[src/rtl/sbox_byte_feeder.sv]
// Serialises a NUM_BYTES-byte AES state block into one registered byte per cycle for the S-box U input.
// Optional FEEDER_DOUBLE_BUF_EN adds a one-block holding register so consecutive blocks stream without a bubble.
module sbox_byte_feeder #(
    parameter int NUM_BYTES = 16,
    parameter int IDX_W     = 4
) (
    input  logic                   clk,
    input  logic                   rst_n,
    input  logic                   in_valid,
    output logic                   in_ready,
    input  logic [NUM_BYTES*8-1:0] in_block,
    output logic                   u_valid,
    input  logic                   u_ready,
    output logic [7:0]             u,
    output logic [IDX_W-1:0]       u_idx,
    output logic                   u_first,
    output logic                   u_last
);

    localparam int W = NUM_BYTES * 8;
    localparam logic [IDX_W-1:0] LAST_IDX = IDX_W'(NUM_BYTES - 1);

    typedef enum logic [0:0] {
        IDLE = 1'b0,
        SEND = 1'b1
    } state_t;

    state_t           state_q;
    logic [W-1:0]     shift_q;
    logic [7:0]       u_q;
    logic [IDX_W-1:0] idx_q;
    logic             first_q;
    logic             last_q;
    logic             valid_q;

    logic             in_fire_s;
    logic             out_fire_s;
    logic             last_s;
    logic             load_s;
    logic [W-1:0]     load_blk_s;
    logic [IDX_W-1:0] idx_inc_s;

    assign in_fire_s  = in_valid && in_ready;
    assign out_fire_s = valid_q && u_ready;
    assign last_s     = (idx_q == LAST_IDX);
    assign idx_inc_s  = idx_q + IDX_W'(1);

`ifdef FEEDER_DOUBLE_BUF_EN
    logic [W-1:0] hold_q;
    logic         hold_full_q;

    assign in_ready   = !hold_full_q;
    // A new block enters the shift register from IDLE, or at the last byte from the hold (or straight from the input).
    assign load_s     = ((state_q == IDLE) && in_fire_s) ||
                        ((state_q == SEND) && out_fire_s && last_s && (hold_full_q || in_fire_s));
    assign load_blk_s = hold_full_q ? hold_q : in_block;

    // Holding register: absorbs a block arriving mid-transmission, drains when it is promoted.
    always_ff @(posedge clk) begin
        if (!rst_n) begin
            hold_q      <= {W{1'b0}};
            hold_full_q <= 1'b0;
        end else if (in_fire_s && !load_s) begin
            hold_q      <= in_block;
            hold_full_q <= 1'b1;
        end else if (load_s && hold_full_q) begin
            hold_full_q <= 1'b0;
        end
    end
`else
    assign in_ready   = (state_q == IDLE);
    assign load_s     = (state_q == IDLE) && in_fire_s;
    assign load_blk_s = in_block;
`endif

    // Feeder FSM with the registered byte, index and markers; shift_q holds the bytes still to follow u.
    always_ff @(posedge clk) begin
        if (!rst_n) begin
            state_q <= IDLE;
            shift_q <= {W{1'b0}};
            u_q     <= 8'h00;
            idx_q   <= {IDX_W{1'b0}};
            first_q <= 1'b0;
            last_q  <= 1'b0;
            valid_q <= 1'b0;
        end else begin
            case (state_q)
                IDLE: begin
                    if (load_s) begin
                        state_q <= SEND;
                        valid_q <= 1'b1;
                    end else begin
                        state_q <= IDLE;
                        valid_q <= 1'b0;
                    end
                end
                SEND: begin
                    if (out_fire_s && last_s && !load_s) begin
                        state_q <= IDLE;
                        valid_q <= 1'b0;
                    end else begin
                        state_q <= SEND;
                        valid_q <= 1'b1;
                    end
                end
                default: begin
                    state_q <= IDLE;
                    valid_q <= 1'b0;
                end
            endcase

            if (load_s) begin
                u_q     <= load_blk_s[W-1 -: 8];
                shift_q <= {load_blk_s[W-9:0], 8'h00};
                idx_q   <= {IDX_W{1'b0}};
                first_q <= 1'b1;
                last_q  <= 1'b0;
            end else if (out_fire_s && last_s) begin
                u_q     <= 8'h00;
                idx_q   <= {IDX_W{1'b0}};
                first_q <= 1'b0;
                last_q  <= 1'b0;
            end else if (out_fire_s) begin
                u_q     <= shift_q[W-1 -: 8];
                shift_q <= {shift_q[W-9:0], 8'h00};
                idx_q   <= idx_inc_s;
                first_q <= 1'b0;
                last_q  <= (idx_inc_s == LAST_IDX);
            end
        end
    end

    assign u_valid = valid_q;
    assign u       = u_q;
    assign u_idx   = idx_q;
    assign u_first = first_q;
    assign u_last  = last_q;

endmodule
[config.mk]
export PLATFORM = asap7
export DESIGN_NAME = sbox_byte_feeder
export DESIGN_NICKNAME = d
export VERILOG_FILES = /design/src/rtl/sbox_byte_feeder.sv
export SDC_FILE = /design/constraint.sdc
export NUM_CORES = 1
export LEC_CHECK = 0
export ABC_AREA = 1
export ABC_CLOCK_PERIOD_IN_PS = 851
export BUFFER_PORTS_ARGS = -buffer_cell BUFx2_ASAP7_75t_R
export CAP_MARGIN = 20
export CORE_MARGIN = 2.5
export CORE_UTILIZATION = 45
export CORNER = TC
export CTS_CLUSTER_DIAMETER = 50
export DETAILED_ROUTE_END_ITERATION = 8
export HOLD_SLACK_MARGIN = 6.0
export PLACE_DENSITY = 0.75
export SYNTH_ARGS = -nofsm -noshare
export SYNTH_HDL_FRONTEND = slang
export SYNTH_SLANG_ARGS = --single-unit
export TNS_END_PERCENT = 30
[constraint.sdc]
# times in ps, capacitances in fF
create_clock -name clk -period 851 [get_ports clk]
set_input_delay 170.2 -clock clk [delete_from_list [all_inputs] [get_ports clk]]
set_output_delay 170.2 -clock clk [all_outputs]
set_load 5 [all_outputs]
[asap7_excerpts/config.mk]
# Excerpt of asap7/config.mk
# A value set with ?= is a default, which the design's own settings replace.
export DONT_USE_CELLS          = *x1p*_ASAP7* *xp*_ASAP7*
export DONT_USE_CELLS          += SDF* ICG*
export MIN_ROUTING_LAYER       ?= M2
export MIN_CLK_ROUTING_LAYER   ?= M4
export MAX_ROUTING_LAYER       ?= M7
[asap7_excerpts/tech.lef]
# Excerpt of asap7/lef/asap7_tech_1x_201209.lef
LAYER M1
  TYPE ROUTING ;
  DIRECTION VERTICAL ;
  PITCH 0.036 ;
  WIDTH 0.018 ;
END M1
LAYER M2
  TYPE ROUTING ;
  DIRECTION HORIZONTAL ;
  WIDTH 0.018 ;
  PITCH 0.045 0.036 ;
END M2
LAYER M3
  TYPE ROUTING ;
  DIRECTION VERTICAL ;
  PITCH 0.036 ;
  WIDTH 0.018 ;
END M3
LAYER M4
  TYPE ROUTING ;
  DIRECTION HORIZONTAL ;
  PITCH 0.048 ;
  WIDTH 0.024 ;
END M4
LAYER M5
  TYPE ROUTING ;
  DIRECTION VERTICAL ;
  PITCH 0.048 ;
  WIDTH 0.024 ;
END M5
LAYER M6
  TYPE ROUTING ;
  DIRECTION HORIZONTAL ;
  PITCH 0.064 ;
  WIDTH 0.032 ;
END M6
LAYER M7
  TYPE ROUTING ;
  DIRECTION VERTICAL ;
  PITCH 0.064 ;
  WIDTH 0.032 ;
  TYPE ROUTING ;
  DIRECTION VERTICAL ;
END M7
# Excerpt of asap7/lef/asap7sc7p5t_28_R_1x_220121a.lef
SITE asap7sc7p5t
  CLASS CORE ;
  SIZE 0.054 BY 0.270 ;
END asap7sc7p5t
[asap7_excerpts/setRC.tcl]
# Excerpt of asap7/setRC.tcl
# Resistance in kohm and capacitance in fF, per um of wire. Final timing uses extracted values instead.
set_layer_rc -layer M2 -resistance 4.62311E-02 -capacitance 1.84542E-01
set_layer_rc -layer M3 -resistance 3.63251E-02 -capacitance 1.53955E-01
set_layer_rc -layer M4 -resistance 2.03083E-02 -capacitance 1.89434E-01
set_layer_rc -layer M5 -resistance 1.93005E-02 -capacitance 1.71593E-01
set_layer_rc -layer M6 -resistance 1.18619E-02 -capacitance 1.76146E-01
set_layer_rc -layer M7 -resistance 1.25311E-02 -capacitance 1.47030E-01
set_wire_rc -signal -resistance 3.23151E-02 -capacitance 1.73323E-01
set_wire_rc -clock -resistance 5.13971E-02 -capacitance 1.44549E-01
[asap7_excerpts/cells.lib]
/* Parts of the Liberty data used for synthesis and timing (excerpt, values as in the source). It
   holds, for a selection of cell families, the type with the most instances after synthesis (run
   1). Some cells of the worst setup path after layout (run 1) are included. Delay tables are given
   for some arcs of that path. Where several tables fit an arc's edges, the slowest sets its delay;
   tables that set no delay on this path are left out. Units and nominal conditions, the same in
   each file, are given once. Everything else is left out. */
/* asap7/lib/NLDM/asap7sc7p5t_AO_RVT_TT_nldm_211120.lib.gz */
library (asap7sc7p5t_AO_RVT_TT_nldm_211120) {
  delay_model : table_lookup;
  capacitive_load_unit (1,ff);
  leakage_power_unit : "1pW";
  time_unit : "1ps";
  voltage_unit : "1V";
  input_threshold_pct_fall : 50;
  input_threshold_pct_rise : 50;
  nom_temperature : 25;
  nom_voltage : 0.7;
  output_threshold_pct_fall : 50;
  output_threshold_pct_rise : 50;
  slew_lower_threshold_pct_fall : 10;
  slew_lower_threshold_pct_rise : 10;
  slew_upper_threshold_pct_fall : 90;
  slew_upper_threshold_pct_rise : 90;
  operating_conditions (PVT_0P7V_25C) {
    process : 1;
    temperature : 25;
    voltage : 0.7;
  }
  cell (AOI21x1_ASAP7_75t_R) {
    area : 0.11664;
    leakage_power () {
      value : 126.959;
    }
    pin (Y) {
      direction : output;
      function : "(!A1 * !B) + (!A2 * !B)";
    }
    pin (A1) {
      direction : input;
      capacitance : 1.11252;
    }
    pin (A2) {
      direction : input;
      capacitance : 0.963289;
    }
    pin (B) {
      direction : input;
      capacitance : 1.13437;
    }
  }
}
/* asap7/lib/NLDM/asap7sc7p5t_OA_RVT_TT_nldm_211120.lib.gz */
library (asap7sc7p5t_OA_RVT_TT_nldm_211120) {
  lu_table_template (delay_template_7x7_x1) {
    variable_1 : input_net_transition;
    variable_2 : total_output_net_capacitance;
  }
  cell (OAI21x1_ASAP7_75t_R) {
    area : 0.11664;
    leakage_power () {
      value : 140.085;
    }
    pin (Y) {
      direction : output;
      function : "(!A1 * !A2) + (!B)";
      timing () {
        related_pin : "B";
        timing_sense : negative_unate;
        timing_type : combinational;
        when : "(!A1 * A2)";
        cell_fall (delay_template_7x7_x1) {
          index_1 ("5, 10, 20, 40, 80, 160, 320");
          index_2 ("0.72, 1.44, 2.88, 5.76, 11.52, 23.04, 46.08");
          values ( \
            "8.22744, 10.3949, 14.5718, 22.8155, 39.2879, 71.8663, 137.19", \
            "9.81541, 11.8825, 16.1018, 24.424, 40.7615, 73.4679, 138.733", \
            "12.418, 15.0063, 19.373, 27.5656, 44.0847, 76.5652, 142.019", \
            "15.9785, 19.4435, 25.0625, 34.3845, 50.7779, 83.1818, 148.368", \
            "20.6534, 25.3402, 32.9824, 45.1841, 64.108, 96.8758, 162.109", \
            "26.772, 32.9743, 43.1117, 59.5788, 85.2036, 123.983, 189.428", \
            "34.6669, 42.8067, 56.4126, 78.2367, 112.787, 164.733, 242.815" \
          );
        }
      }
    }
    pin (A1) {
      direction : input;
      capacitance : 1.1124;
    }
    pin (A2) {
      direction : input;
      capacitance : 0.952497;
    }
    pin (B) {
      direction : input;
      capacitance : 1.25069;
    }
  }
}
/* asap7/lib/NLDM/asap7sc7p5t_SEQ_RVT_TT_nldm_220123.lib */
library (asap7sc7p5t_SEQ_RVT_TT_nldm_220123) {
  cell (DFFHQNx1_ASAP7_75t_R) {
    area : 0.2916;
    leakage_power () {
      value : 229.737;
    }
    pin (QN) {
      direction : output;
      function : "IQN";
    }
    pin (CLK) {
      direction : input;
      capacitance : 0.474736;
    }
    pin (D) {
      direction : input;
      capacitance : 0.558822;
    }
    ff (IQN,IQNN) {
      clocked_on : "CLK";
      next_state : "!D";
    }
  }
}
/* asap7/lib/NLDM/asap7sc7p5t_SIMPLE_RVT_TT_nldm_211120.lib.gz */
library (asap7sc7p5t_SIMPLE_RVT_TT_nldm_211120) {
  lu_table_template (delay_template_7x7_x1) {
    variable_1 : input_net_transition;
    variable_2 : total_output_net_capacitance;
  }
  cell (AND2x2_ASAP7_75t_R) {
    area : 0.08748;
    leakage_power () {
      value : 149.786;
    }
    pin (Y) {
      direction : output;
      function : "(A * B)";
    }
    pin (A) {
      direction : input;
      capacitance : 0.483326;
    }
    pin (B) {
      direction : input;
      capacitance : 0.526322;
    }
  }
  cell (NAND2x1_ASAP7_75t_R) {
    area : 0.08748;
    pin (Y) {
      direction : output;
      function : "(!A) + (!B)";
      timing () {
        related_pin : "B";
        timing_sense : negative_unate;
        timing_type : combinational;
        cell_fall (delay_template_7x7_x1) {
          index_1 ("5, 10, 20, 40, 80, 160, 320");
          index_2 ("0.72, 1.44, 2.88, 5.76, 11.52, 23.04, 46.08");
          values ( \
            "6.5223, 8.65977, 12.8212, 21.0656, 37.5115, 70.413, 136.198", \
            "8.14373, 10.2745, 14.4145, 22.6994, 39.1016, 72.107, 137.834", \
            "10.2158, 13.1088, 17.7457, 25.9856, 42.3784, 75.3163, 141.036", \
            "12.9037, 16.8992, 23.1671, 32.7547, 49.335, 82.1571, 147.899", \
            "15.9811, 21.3879, 30.0204, 43.0511, 62.8081, 95.4389, 161.352", \
            "19.2702, 26.6206, 38.4652, 56.308, 82.4591, 122.475, 188.335", \
            "21.6028, 31.7518, 47.6553, 72.2157, 108.6, 161.703, 241.635" \
          );
        }
      }
    }
    pin (A) {
      direction : input;
      capacitance : 0.990183;
    }
    pin (B) {
      direction : input;
      capacitance : 0.990331;
    }
  }
  cell (NOR2x1_ASAP7_75t_R) {
    area : 0.08748;
    leakage_power () {
      value : 82.0628;
    }
    pin (Y) {
      direction : output;
      function : "(!A * !B)";
    }
    pin (A) {
      direction : input;
      capacitance : 1.00136;
    }
    pin (B) {
      direction : input;
      capacitance : 1.01718;
    }
  }
}
Use of the excerpt's cells after synthesis (run 1)
- cells by type (library cell ; count ; area (um^2)):
    DFFHQNx1 ; 135 ; 39.366
    AOI21x1 ; 131 ; 15.280
    AND2x2 ; 114 ; 9.973
    OAI21x1 ; 113 ; 13.180
    NOR2x1 ; 64 ; 5.599
    NAND2x1 ; 27 ; 2.362
    other types (14) ; 304 ; 30.443
    all cells ; 888 ; 116.203

Slew, load and delay along the final worst setup path (run 1)
With extracted wires. A load is pins plus wire; the timer also models wire resistance, so a delay can differ from the table's value at that load.
- path type: input -> register
- arrival at the input port: 170.2 ps
- arcs (library cell ; arc ; edges ; input wire delay (ps) ; slew at the input (ps) ; fanout ; load capacitance (fF) ; arc delay (ps)):
    BUFx4 ; A->Y ; rise->rise ; 0.1 ; 0.2 ; 57 ; 65.34 ; 63.3
    NAND2x1 ; B->Y ; rise->fall ; 25.6 ; 185.5 ; 4 ; 5.59 ; 57.6
    NAND2x2 ; A->Y ; fall->rise ; 0.2 ; 74.8 ; 9 ; 12.11 ; 57.2
    OAI21x1 ; B->Y ; rise->fall ; 0.5 ; 71.6 ; 2 ; 2.54 ; 29.5
    BUFx6f ; A->Y ; fall->fall ; 0.2 ; 34.0 ; 111 ; 96.01 ; 39.3
    AND2x2 ; B->Y ; fall->fall ; 73.0 ; 244.5 ; 1 ; 2.03 ; 63.7
    NOR2x2 ; A->Y ; fall->rise ; 0.2 ; 19.3 ; 1 ; 0.68 ; 11.4
- arrival: 592.2 ps
- required time: 914.1 ps
- setup slack: 321.9 ps

==> results of run 1 <==
[kinds of logic (layout without fill, tap and decap cells)]
| logic type | Yosys count | in the layout | synth area share |
|---|---|---|---|
| buffers and inverters | 107 | 212 | 0.0728 |
| AOI/OAI and AO/OA | 365 | 365 | 0.340 |
| and+or+nand+nor | 281 | 281 | 0.248 |
| DFF | 135 | 135 | 0.339 |
[power by group through the flow]
stage	clock (uW)	sequential, uW	combinational (uW)
2_1_floorplan	0	231	136
5_1_grt	209	228	157
4_1_cts	203	228	149
3_3_place_gp	0	233	148
6_report	200	227	149
3_5_place_dp	0	233	148
[cells in the final DEF (no fill, tap or decap), types with 2 or more instances in the layout]
cell type,Yosys,final
BUFx2,59,149
DFFHQNx1,135,134
AOI21x1,131,131
AND2x2,114,114
OAI21x1,113,113
AO21x1,113,113
NOR2x1,64,64
NOR2x2,60,60
NAND2x1,27,27
INVx1,25,24
BUFx10,0,20
NAND3x1,9,9
AOI22x1,8,8
INVx3,0,4
BUFx6f,15,4
AND3x1,3,3
BUFx3,1,3
NAND2x2,2,2
BUFx4,0,2
BUFx4f,6,2
[per-stage QoR]
stage / instances / hold slack, ps / power [uW] / instance area, sq um
after floorplan: 888 / 56.9 / 367 / 116
after global placement: 1077 / 59.2 / 381 / 124
after detailed placement: 1077 / 59.8 / 381 / 124
after CTS: 1109 / 60.0 / 579 / 129
after global routing: 1109 / 61.7 / 594 / 129
final: 1109 / 60.0 / 577 / 129
[cells in the mapped netlist, drive strengths merged]
| cell | count | area, sq um |
|---|---|---|
| OAI21 | 113 | 13.2 |
| OR2 | 1 | 0.0875 |
| NOR2 | 124 | 14.3 |
| NAND3 | 9 | 1.44 |
| AND2 | 114 | 9.97 |
| DFFHQN | 135 | 39.4 |
| BUF | 81 | 7.28 |
| INV | 26 | 1.18 |
| AND4 | 1 | 0.102 |
| AND3 | 3 | 0.262 |
| AO21 | 113 | 9.89 |
| AOI21 | 131 | 15.3 |
| NAND2 | 29 | 2.65 |
| AOI22 | 8 | 1.17 |
[state kept, by name, summed over array words and instances, names as in the netlist]
signal,count
shift_q,120
u,8
u_first,1
u_idx,4
u_last,1
u_valid,1
[final cells by class]
| class | count | share of cell area |
|---|---|---|
| Inverter | 26 | 0.00935 |
| Sequential cell | 135 | 0.304 |
| Multi-Input combinational cell | 646 | 0.528 |
| Timing Repair Buffer | 154 | 0.0899 |
| Clock buffer | 28 | 0.0398 |
| Clock inverter | 4 | 0.00248 |
| Tap cell | 116 | 0.0261 |
[worst max-delay path, delay by kind of cell]
kind	cells	cell delay, ps
AO/OA/AOI/OAI	1	30
AND/OR/NAND/NOR	4	190
buffers and inverters	2	103
[path summary, 6_finish.rpt]
path             from           to  slack [ps]  cells after the start
max reg2reg   u_valid  shift_q[48]         406                      6
min          u_idx[3]     u_idx[3]          60                      1
max          in_valid  shift_q[70]         322                      7
min reg2reg  u_idx[3]     u_idx[3]          60                      1
[layer usage]
metal / vias up / wire [um]
M2: 4004 / 929
M6: 0 / 0
M4: 107 / 285
M3: 324 / 937
M7: - / 0
M1: 3139 / -
M5: 6 / 203
==> results.json, run 1 <==
{
  "status": "complete, no violations",
  "grt_max_degree": 122,
  "ys_seq_elements": 135,
  "drc": 0,
  "io_buffers": 147,
  "n_fill_cell": 1296,
  "core-area_sq_um": 250,
  "busiest_layer": "M2",
  "pre_cts_ws_ps": 257,
  "wl_mm": 2.36,
  "synth_area_sq_um": 116,
  "drt_iter0_drc": 251,
  "tns_ps": 0,
  "start_kind": "primary input",
  "rows": 58,
  "ant_nets": 0,
  "initial_core_util": 0.464,
  "seqPwrFrac": 0.394,
  "avgViaCountPerCell": 6.83,
  "grt_pass1_vias": 7262,
  "fin_crit_sh": 0.622,
  "fin_ws_ps": 322,
  "slew_violations": 0,
  "yosysWarnings": 1,
  "slew_headroom": 0.163,
  "hold_buffers": 0,
  "antenna_cells": 0,
  "tightest_slew_ps": 268,
  "fin_worst_skew_ps": 5.52,
  "max_freq_mhz": 1890,
  "slowest_delay_ps": 64,
  "clkPwrFrac": 0.347,
  "io_pins": 148,
  "synth_nets": 1020,
  "power_frac_comb": 0.259,
  "critPathKind": "in -> reg",
  "drv_cap": 0,
  "final-hold-violation-count": 0,
  "cts_tree": "done",
  "yosysUniqueCellTypes": 20,
  "crit_arrival_ps": 592,
  "post-cts-setup-buffers": 0,
  "setup_viol": 0,
  "cts_root_buffer": "BUFx4",
  "endpoint_kind": "register",
  "dp_hpwl_mm": 1.61,
  "clkTransAtPathRegs_ps": 15,
  "grt_use_m4": 0.0394,
  "area_delta_synth_final_pct": 11.4,
  "critPathSlowestCell": "AND2x2",
  "crit_path_max_fanout": 111,
  "p_int_uw": 405,
  "drive_above_1_share": 0.369,
  "clock_latency_ps": 83,
  "multi_input_area_sq_um": 68.4,
  "dieArea_sq_um": 444,
  "fp.dieW_um": 21.1,
  "layout.nets": 1112,
  "crit_chain": "BUFx4, NAND2x1, NAND2x2, OAI21x1, BUFx6f, AND2x2, NOR2x2",
  "post_cts_resized": 0,
  "power.leakage_uw": 0.102,
  "cellPowerDensity_nw_per_um2": 4460,
  "rsz0062_at_grt": "false",
  "fin_util": 0.517,
  "wl_per_cell_um": 2.12,
  "avgSynthCellArea_sq_um": 0.131,
  "required_ps": 914,
  "vdd_drop_max_uv": 1320,
  "min_period_ps": 529,
  "syn_inst": 888,
  "place_congestion": 0.524,
  "drtPass1Iterations": 4,
  "ys_seq_area_frac": 0.339,
  "grtUsagem2": 0.146,
  "grt_util_all_layers": 0.0649,
  "cts_inserted_buffers": 17,
  "sw_frac_of_total": 0.299,
  "cts_sinks": 135,
  "die_y_um": 21.1,
  "min_path_type": "reg -> reg",
  "net-switching-power_uw": 172,
  "htree_levels": 4,
  "overflow": 0,
  "seq_area_sq_um": 39.4,
  "grt_pass1_wl_mm": 3.75,
  "clock_path_buffers": 2,
  "vias": 7580,
  "grt_use_m3": 0.103
}
No activity file was read; power rests on OpenSTA's default activity.
==> run 2, diff against run 1 <==
--- a/config.mk
+++ b/config.mk
@@ -5,8 +5,8 @@
 export SDC_FILE = /design/constraint.sdc
 export NUM_CORES = 1
 export LEC_CHECK = 0
-export ABC_AREA = 1
-export ABC_CLOCK_PERIOD_IN_PS = 851
+export ABC_AREA = 0
+export ABC_CLOCK_PERIOD_IN_PS = 450
 export BUFFER_PORTS_ARGS = -buffer_cell BUFx2_ASAP7_75t_R
 export CAP_MARGIN = 20
 export CORE_MARGIN = 2.5
@@ -15,7 +15,7 @@
 export CTS_CLUSTER_DIAMETER = 50
 export DETAILED_ROUTE_END_ITERATION = 8
 export HOLD_SLACK_MARGIN = 6.0
-export PLACE_DENSITY = 0.75
+export PLACE_DENSITY = 0.79
 export SYNTH_ARGS = -nofsm -noshare
 export SYNTH_HDL_FRONTEND = slang
 export SYNTH_SLANG_ARGS = --single-unit
==> constraint.sdc (replaced) <==
# times in ps, capacitances in fF
create_clock -name clk -period 450 [get_ports clk]
set_input_delay 90 -clock clk [delete_from_list [all_inputs] [get_ports clk]]
set_output_delay 90 -clock clk [all_outputs]
set_load 5 [all_outputs]
==> run 2 against run 1 <==
Net effect: cell count decreased by 20%; clock power grew to 2.5 times the previous value; non-clock buffer count increased by 7; count of clock-buffer cells in the layout shrank 1; combinational power is 10% lower; clock skew rose by 0.26 ps; core utilization grew 2.2 points; synthesized cell count shrank 25%; synthesized area fell by 16%; largest cell class unchanged.
==> results.json, run 2 <==
{
  "synthTopCellsByArea": "DFFHQNx1 40%, AOI221x1 23%, AO32x1 14%",
  "core-area_sq_um": 210,
  "synth_common_cells": "145 x INVx1, 135 x DFFHQNx1, 120 x AO32x1",
  "area_delta_synth_final_pct": 15.6,
  "fp.dieW_um": 19.8,
  "tns_ps": 0,
  "wl_mm": 2.33,
  "drt_iter0_drc": 348,
  "htree_levels": 4,
  "reg2regPathDepth": 5,
  "clock_path_buffers": 2,
  "rsz0062_at_grt": "false",
  "grt_pass1_wl_mm": 3.53,
  "crit_path_max_fanout": 36,
  "die_y_um": 19.8,
  "endpoint_kind": "output pin",
  "fin_worst_skew_ps": 5.78,
  "crit_arrival_ps": 251,
  "dr_wl_m4_um": 333,
  "yosysWarnings": 1,
  "slew_violations": 0,
  "post-cts-setup-buffers": 0,
  "r2r_slack_ps": 126,
  "fin_ws_ps": 109,
  "post_cts_resized": 0,
  "pre_cts_ws_ps": 111,
  "cellPowerDensity_nw_per_um2": 9290,
  "drv_cap": 0,
  "overflow": 0,
  "power.leakage_uw": 0.0832,
  "cts_tree": "done",
  "dp_hpwl_mm": 1.54,
  "place_congestion": 0.532,
  "synth_simple_gate_area_frac": 0.0427,
  "required_ps": 360,
  "avgViaCountPerCell": 8.13,
  "syn_inst": 665,
  "avgSynthCellArea_sq_um": 0.147,
  "final_cell_mix": "147 x BUFx2, 143 x INVx1, 135 x DFFHQNx1, 120 x AO32x1, 112 x AOI221x1",
  "ys_seq_area_frac": 0.402,
  "drive_above_1_share": 0.293,
  "synth_nets": 797,
  "dieArea_sq_um": 390,
  "ant_nets": 0,
  "cts_root_buffer": "BUFx4",
  "min_period_ps": 341,
  "m3_wirelength_um": 962,
  "async_flop_share": 0,
  "grt_util_all_layers": 0.0699,
  "synth_fa_ha_area_frac": 0,
  "start_kind": "register",
  "setup_viol": 0,
  "yosysUniqueCellTypes": 20,
  "final-hold-violation-count": 0,
  "synth_area_sq_um": 98.0,
  "slew_headroom": 0.352,
  "max_freq_mhz": 2940,
  "largest_reg_flops": 120,
  "crit_path_start": "u_valid",
  "drc": 0,
  "setup.worst_path.end": "u_valid",
  "vdd_drop_max_uv": 2980,
  "wl_per_cell_um": 2.64,
  "hold_buffers": 0,
  "critPathKind": "reg -> out",
  "synth_xor_area_frac": 0.00327,
  "rows": 53,
  "antenna_cells": 0,
  "synth_comb_area_leader": "compound AO/OA/AOI/OAI gates",
  "r2r_start": "u_valid",
  "regMostFlops": "shift_q",
  "drtPass1Iterations": 4,
  "worstReg2RegEnd": "shift_q[40]",
  "synth_compound_area_frac": 0.404,
  "grt_pass1_vias": 6471,
  "clkTransAtPathRegs_ps": 17,
  "fin_crit_sh": 0.757,
  "clock_latency_ps": 85,
  "io_buffers": 147,
  "synth_most_common_cell": "INVx1",
  "yosys.area.top_type_share": 0.402,
  "grt_max_degree": 116,
  "io_pins": 148,
  "min_path_type": "in -> reg",
  "layout.nets": 895,
  "status": "complete, no violations",
  "tightest_slew_ps": 207,
  "synth_ff_type": "DFFHQNx1",
  "synth_largest_area_cell": "DFFHQNx1",
  "cts_sinks": 135,
  "cts_inserted_buffers": 17,
  "ys_seq_elements": 135,
  "drt-m2-wl_um": 859,
  "initial_core_util": 0.466,
  "vias": 7168,
  "layout_commonest_cell": "BUFx2"
}
run 2: cell count changes after synthesis, sizes merged, moves of 107 or more:
| cell | before | now |
|---|---|---|
| OAI21 | 113 | 2 |
| AOI221 | 0 | 112 |
| AO32 | 0 | 120 |
| NOR2 | 124 | 17 |
| INV | 26 | 145 |
| AOI21 | 131 | 0 |
run 2: layer usage:
metal	share of wire	up-vias	track usage
M7	0	-	0
M5	0.073	2	0.0357
M2	0.37	3816	0.159
M3	0.41	515	0.111
M6	0	0	0
M1	-	2733	-
M4	0.14	102	0.0435
run 2: kinds of logic after synthesis:
logic type | Yosys count
buffers and inverters | 227
DFF | 135
AOI/OAI and AO/OA | 254
and+or+nand+nor | 47
xor gates and xnor gates | 2
run 2: per-stage QoR:
stage	power (uW)	hold WS (ps)	util	cell area, sq um	cells
after floorplan	541	57.6	-	98.0	665
after global placement	559	60.0	0.501	105	849
after detailed placement	560	59.4	0.501	105	849
after CTS	1050	26.0	0.537	113	881
after global routing	1080	21.9	0.539	113	882
final	1050	28.1	0.539	113	882
run 2: worst max-delay path: stages (launching register included):
cell and delay [ps]:
DFFHQNx1 57, INVx2 54, BUFx2 48
run 2: final cells by class:
class	instances	area, sq um
clock buffers	27	7.04
inverters	145	6.40
repair buffers	161	12.6
multi-input cells	303	44.1
flip-flops and latches	135	39.4
well taps	106	3.09
clock inverters	5	0.685
fillers	976	96.9
run 2: where the power goes:
group	total (uW)	internal (uW)	leakage, uW	switching, uW
clock	501	344	0.0115	157
combinational	134	60.3	0.0411	73.1
sequential	418	397	0.0305	21.4
run 2: worst min path at each step:
stage / from / to / slack (ps) / depth (start not counted)
2_1_floorplan: shift_q[96] / shift_q[96] / 58 / 1
3_3_place_gp: shift_q[74] / shift_q[74] / 60 / 1
3_5_place_dp: shift_q[48] / shift_q[48] / 59 / 1
4_1_cts: in_block[2] / shift_q[10] / 26 / 2
5_1_grt: in_block[7] / shift_q[15] / 22 / 2
6_report: in_block[0] / shift_q[8] / 28 / 2
==> run 3, diff against run 2 <==
--- a/config.mk
+++ b/config.mk
@@ -5,8 +5,8 @@
 export SDC_FILE = /design/constraint.sdc
 export NUM_CORES = 1
 export LEC_CHECK = 0
-export ABC_AREA = 0
-export ABC_CLOCK_PERIOD_IN_PS = 450
+export ABC_AREA = 1
+export ABC_CLOCK_PERIOD_IN_PS = 311
 export BUFFER_PORTS_ARGS = -buffer_cell BUFx2_ASAP7_75t_R
 export CAP_MARGIN = 20
 export CORE_MARGIN = 2.5
@@ -15,7 +15,7 @@
 export CTS_CLUSTER_DIAMETER = 50
 export DETAILED_ROUTE_END_ITERATION = 8
 export HOLD_SLACK_MARGIN = 6.0
-export PLACE_DENSITY = 0.79
+export PLACE_DENSITY = 0.78
 export SYNTH_ARGS = -nofsm -noshare
 export SYNTH_HDL_FRONTEND = slang
 export SYNTH_SLANG_ARGS = --single-unit
==> constraint.sdc (replaced) <==
# times in ps, capacitances in fF
create_clock -name clk -period 311 [get_ports clk]
set_input_delay 62.2 -clock clk [delete_from_list [all_inputs] [get_ports clk]]
set_output_delay 62.2 -clock clk [all_outputs]
set_load 5 [all_outputs]
==> run 3 against run 2 <==
Net effect: the flow now finishes with violations (slew limit, setup timing); routed wire length is 4.0% higher; die area is 14% higher; combinational power rose to 3.2 times the previous value; sequential share of layout area shrank 5.5 points; global-route usage down 0.35 points; critical endpoint is now shift_q[89].
==> results.json, run 3 (synthesized netlist as in run 1, its figures left out) <==
{
  "fin_crit_sh": 1.17,
  "dieArea_sq_um": 444,
  "drive_above_1_share": 0.394,
  "largest_reg_flops": 120,
  "drv_cap": 0,
  "m3_wirelength_um": 993,
  "reg2regPathDepth": 5,
  "r2r_slack_ps": -53,
  "io_buffers": 147,
  "area_delta_synth_final_pct": 16.1,
  "setup_viol": 50,
  "clock_path_buffers": 2,
  "rows": 58,
  "core-area_sq_um": 250,
  "crit_path_start": "u_valid",
  "slew_violations": 41,
  "fin_worst_skew_ps": 7.90,
  "tightest_slew_ps": 417,
  "power.leakage_uw": 0.109,
  "initial_core_util": 0.464,
  "status": "finished with violations",
  "required_ps": 379,
  "crit_chain": "BUFx24, AOI21x1, AO21x1, OAI21x1, NOR2x2",
  "critPathKind": "reg -> reg",
  "worstReg2RegEnd": "shift_q[89]",
  "start_kind": "register",
  "fin_ws_ps": -53.5,
  "pre_cts_ws_ps": 22.6,
  "grt_util_all_layers": 0.0664,
  "io_pins": 148,
  "drt-m2-wl_um": 946,
  "vias": 7883,
  "regMostFlops": "shift_q",
  "layout.nets": 1154,
  "cts_sinks": 135,
  "setup.worst_path.end": "shift_q[89]",
  "cts_inserted_buffers": 17,
  "crit_arrival_ps": 433,
  "grt_pass1_vias": 7421,
  "drt_iter0_drc": 154,
  "slew_headroom": -0.303,
  "dp_hpwl_mm": 1.77,
  "n_fill_cell": 1240,
  "grt_pass1_wl_mm": 3.81,
  "max_freq_mhz": 2740,
  "avgViaCountPerCell": 6.85,
  "vdd_drop_max_uv": 5250,
  "layout_commonest_cell": "BUFx2",
  "min_path_type": "in -> reg",
  "slowest_delay_ps": 76,
  "rsz0062_at_grt": "false",
  "cellPowerDensity_nw_per_um2": 12300,
  "crit_path_max_fanout": 112,
  "antenna_cells": 0,
  "ant_nets": 0,
  "grt_max_degree": 113,
  "htree_levels": 4,
  "fp.dieW_um": 21.1,
  "wl_per_cell_um": 2.10,
  "critPathSlowestCell": "DFFHQNx3",
  "r2r_start": "u_valid",
  "violations": "slew limit, setup timing",
  "endpoint_kind": "register",
  "min_period_ps": 364,
  "die_y_um": 21.1,
  "drtPass1Iterations": 4,
  "clock_latency_ps": 85,
  "min_from": "rst_n",
  "final_cell_mix": "161 x BUFx2, 134 x DFFHQNx1, 131 x AOI21x1, 114 x AND2x2",
  "final-hold-violation-count": 0,
  "wl_mm": 2.42,
  "dr_wl_m4_um": 303,
  "place_congestion": 0.528,
  "cts_tree": "done",
  "overflow": 0,
  "clkTransAtPathRegs_ps": 19,
  "cts_root_buffer": "BUFx4",
  "drc": 0,
  "holdWs_ps": 14.3
}
## run 3: cell count changes in the layout (fill, tap and decap cells not counted), sizes merged, moves of 107 or more
cell	change
AOI21	+131
AO32	-120
INV	-117
AOI221	-112
OAI21	+111
NOR2	+107
## run 3: layout make-up
| cell class | count | area, sq um | share of cell area |
|---|---|---|---|
| well taps | 116 | 3.38 | 0.0251 |
| clock buffers | 25 | 5.53 | 0.0410 |
| repair buffers | 196 | 16.0 | 0.119 |
| inverters | 26 | 1.24 | 0.00919 |
| clock inverters | 7 | 0.948 | 0.00703 |
| multi-input cells | 646 | 68.4 | 0.507 |
| flip-flops and latches | 135 | 39.4 | 0.292 |
## run 3: worst min-delay path by stage
stage / end / slack (ps) / depth (start not counted)
3_3_place_gp: u_idx[3] / 59 / 1
3_5_place_dp: u_idx[3] / 59 / 1
5_1_grt: shift_q[125] / 12 / 3
4_1_cts: shift_q[125] / 13 / 3
6_report: shift_q[125] / 14 / 3
2_1_floorplan: u_idx[3] / 57 / 1
## run 3: stage by stage
| stage | instances | setup TNS, ps | area [sq um] | util | power (uW) |
|---|---|---|---|---|---|
| 6_report | 1151 | -1599 | 135 | 0.539 | 1660 |
| 5_1_grt | 1151 | 0 | 135 | 0.539 | 1710 |
| 4_1_cts | 1150 | 0 | 135 | 0.539 | 1670 |
| 3_5_place_dp | 1102 | 0 | 127 | 0.508 | 1060 |
| 3_3_place_gp | 1102 | 0 | 127 | 0.508 | 1050 |
| 2_1_floorplan | 888 | -173 | 116 | - | 1010 |
## run 3: layer usage
layer,track usage,up-vias
M1,-,3223
M2,0.149,4223
M3,0.109,345
M4,0.0391,90
M5,0.0336,2
M6,0,0
M7,0,-
## run 3: worst max-delay path, delay by kind of cell (launching register included)
| kind | cells | cell delay, ps |
|---|---|---|
| AND/OR/NAND/NOR | 1 | 13 |
| flip-flops | 1 | 76 |
| buffers and inverters | 1 | 42 |
| AO/OA/AOI/OAI | 3 | 85 |
## run 3: timing repair
| action | in CTS | in global routing |
|---|---|---|
| gates resized for setup | 0 | 0 |
| hold buffers | 16 | 0 |
| endpoints found under the setup margin | 0 | 28 |
| setup buffers | 0 | 1 |
| endpoints found under the hold margin | 16 | 0 |
## run 3: report_power, final
group | total, uW | switching [uW] | leakage [uW] | internal [uW]
registers | 618 | 33.8 | 0.0306 | 584
logic | 425 | 235 | 0.0695 | 190
clock network | 619 | 233 | 0.00931 | 386
total | 1660 | 501 | 0.109 | 1160
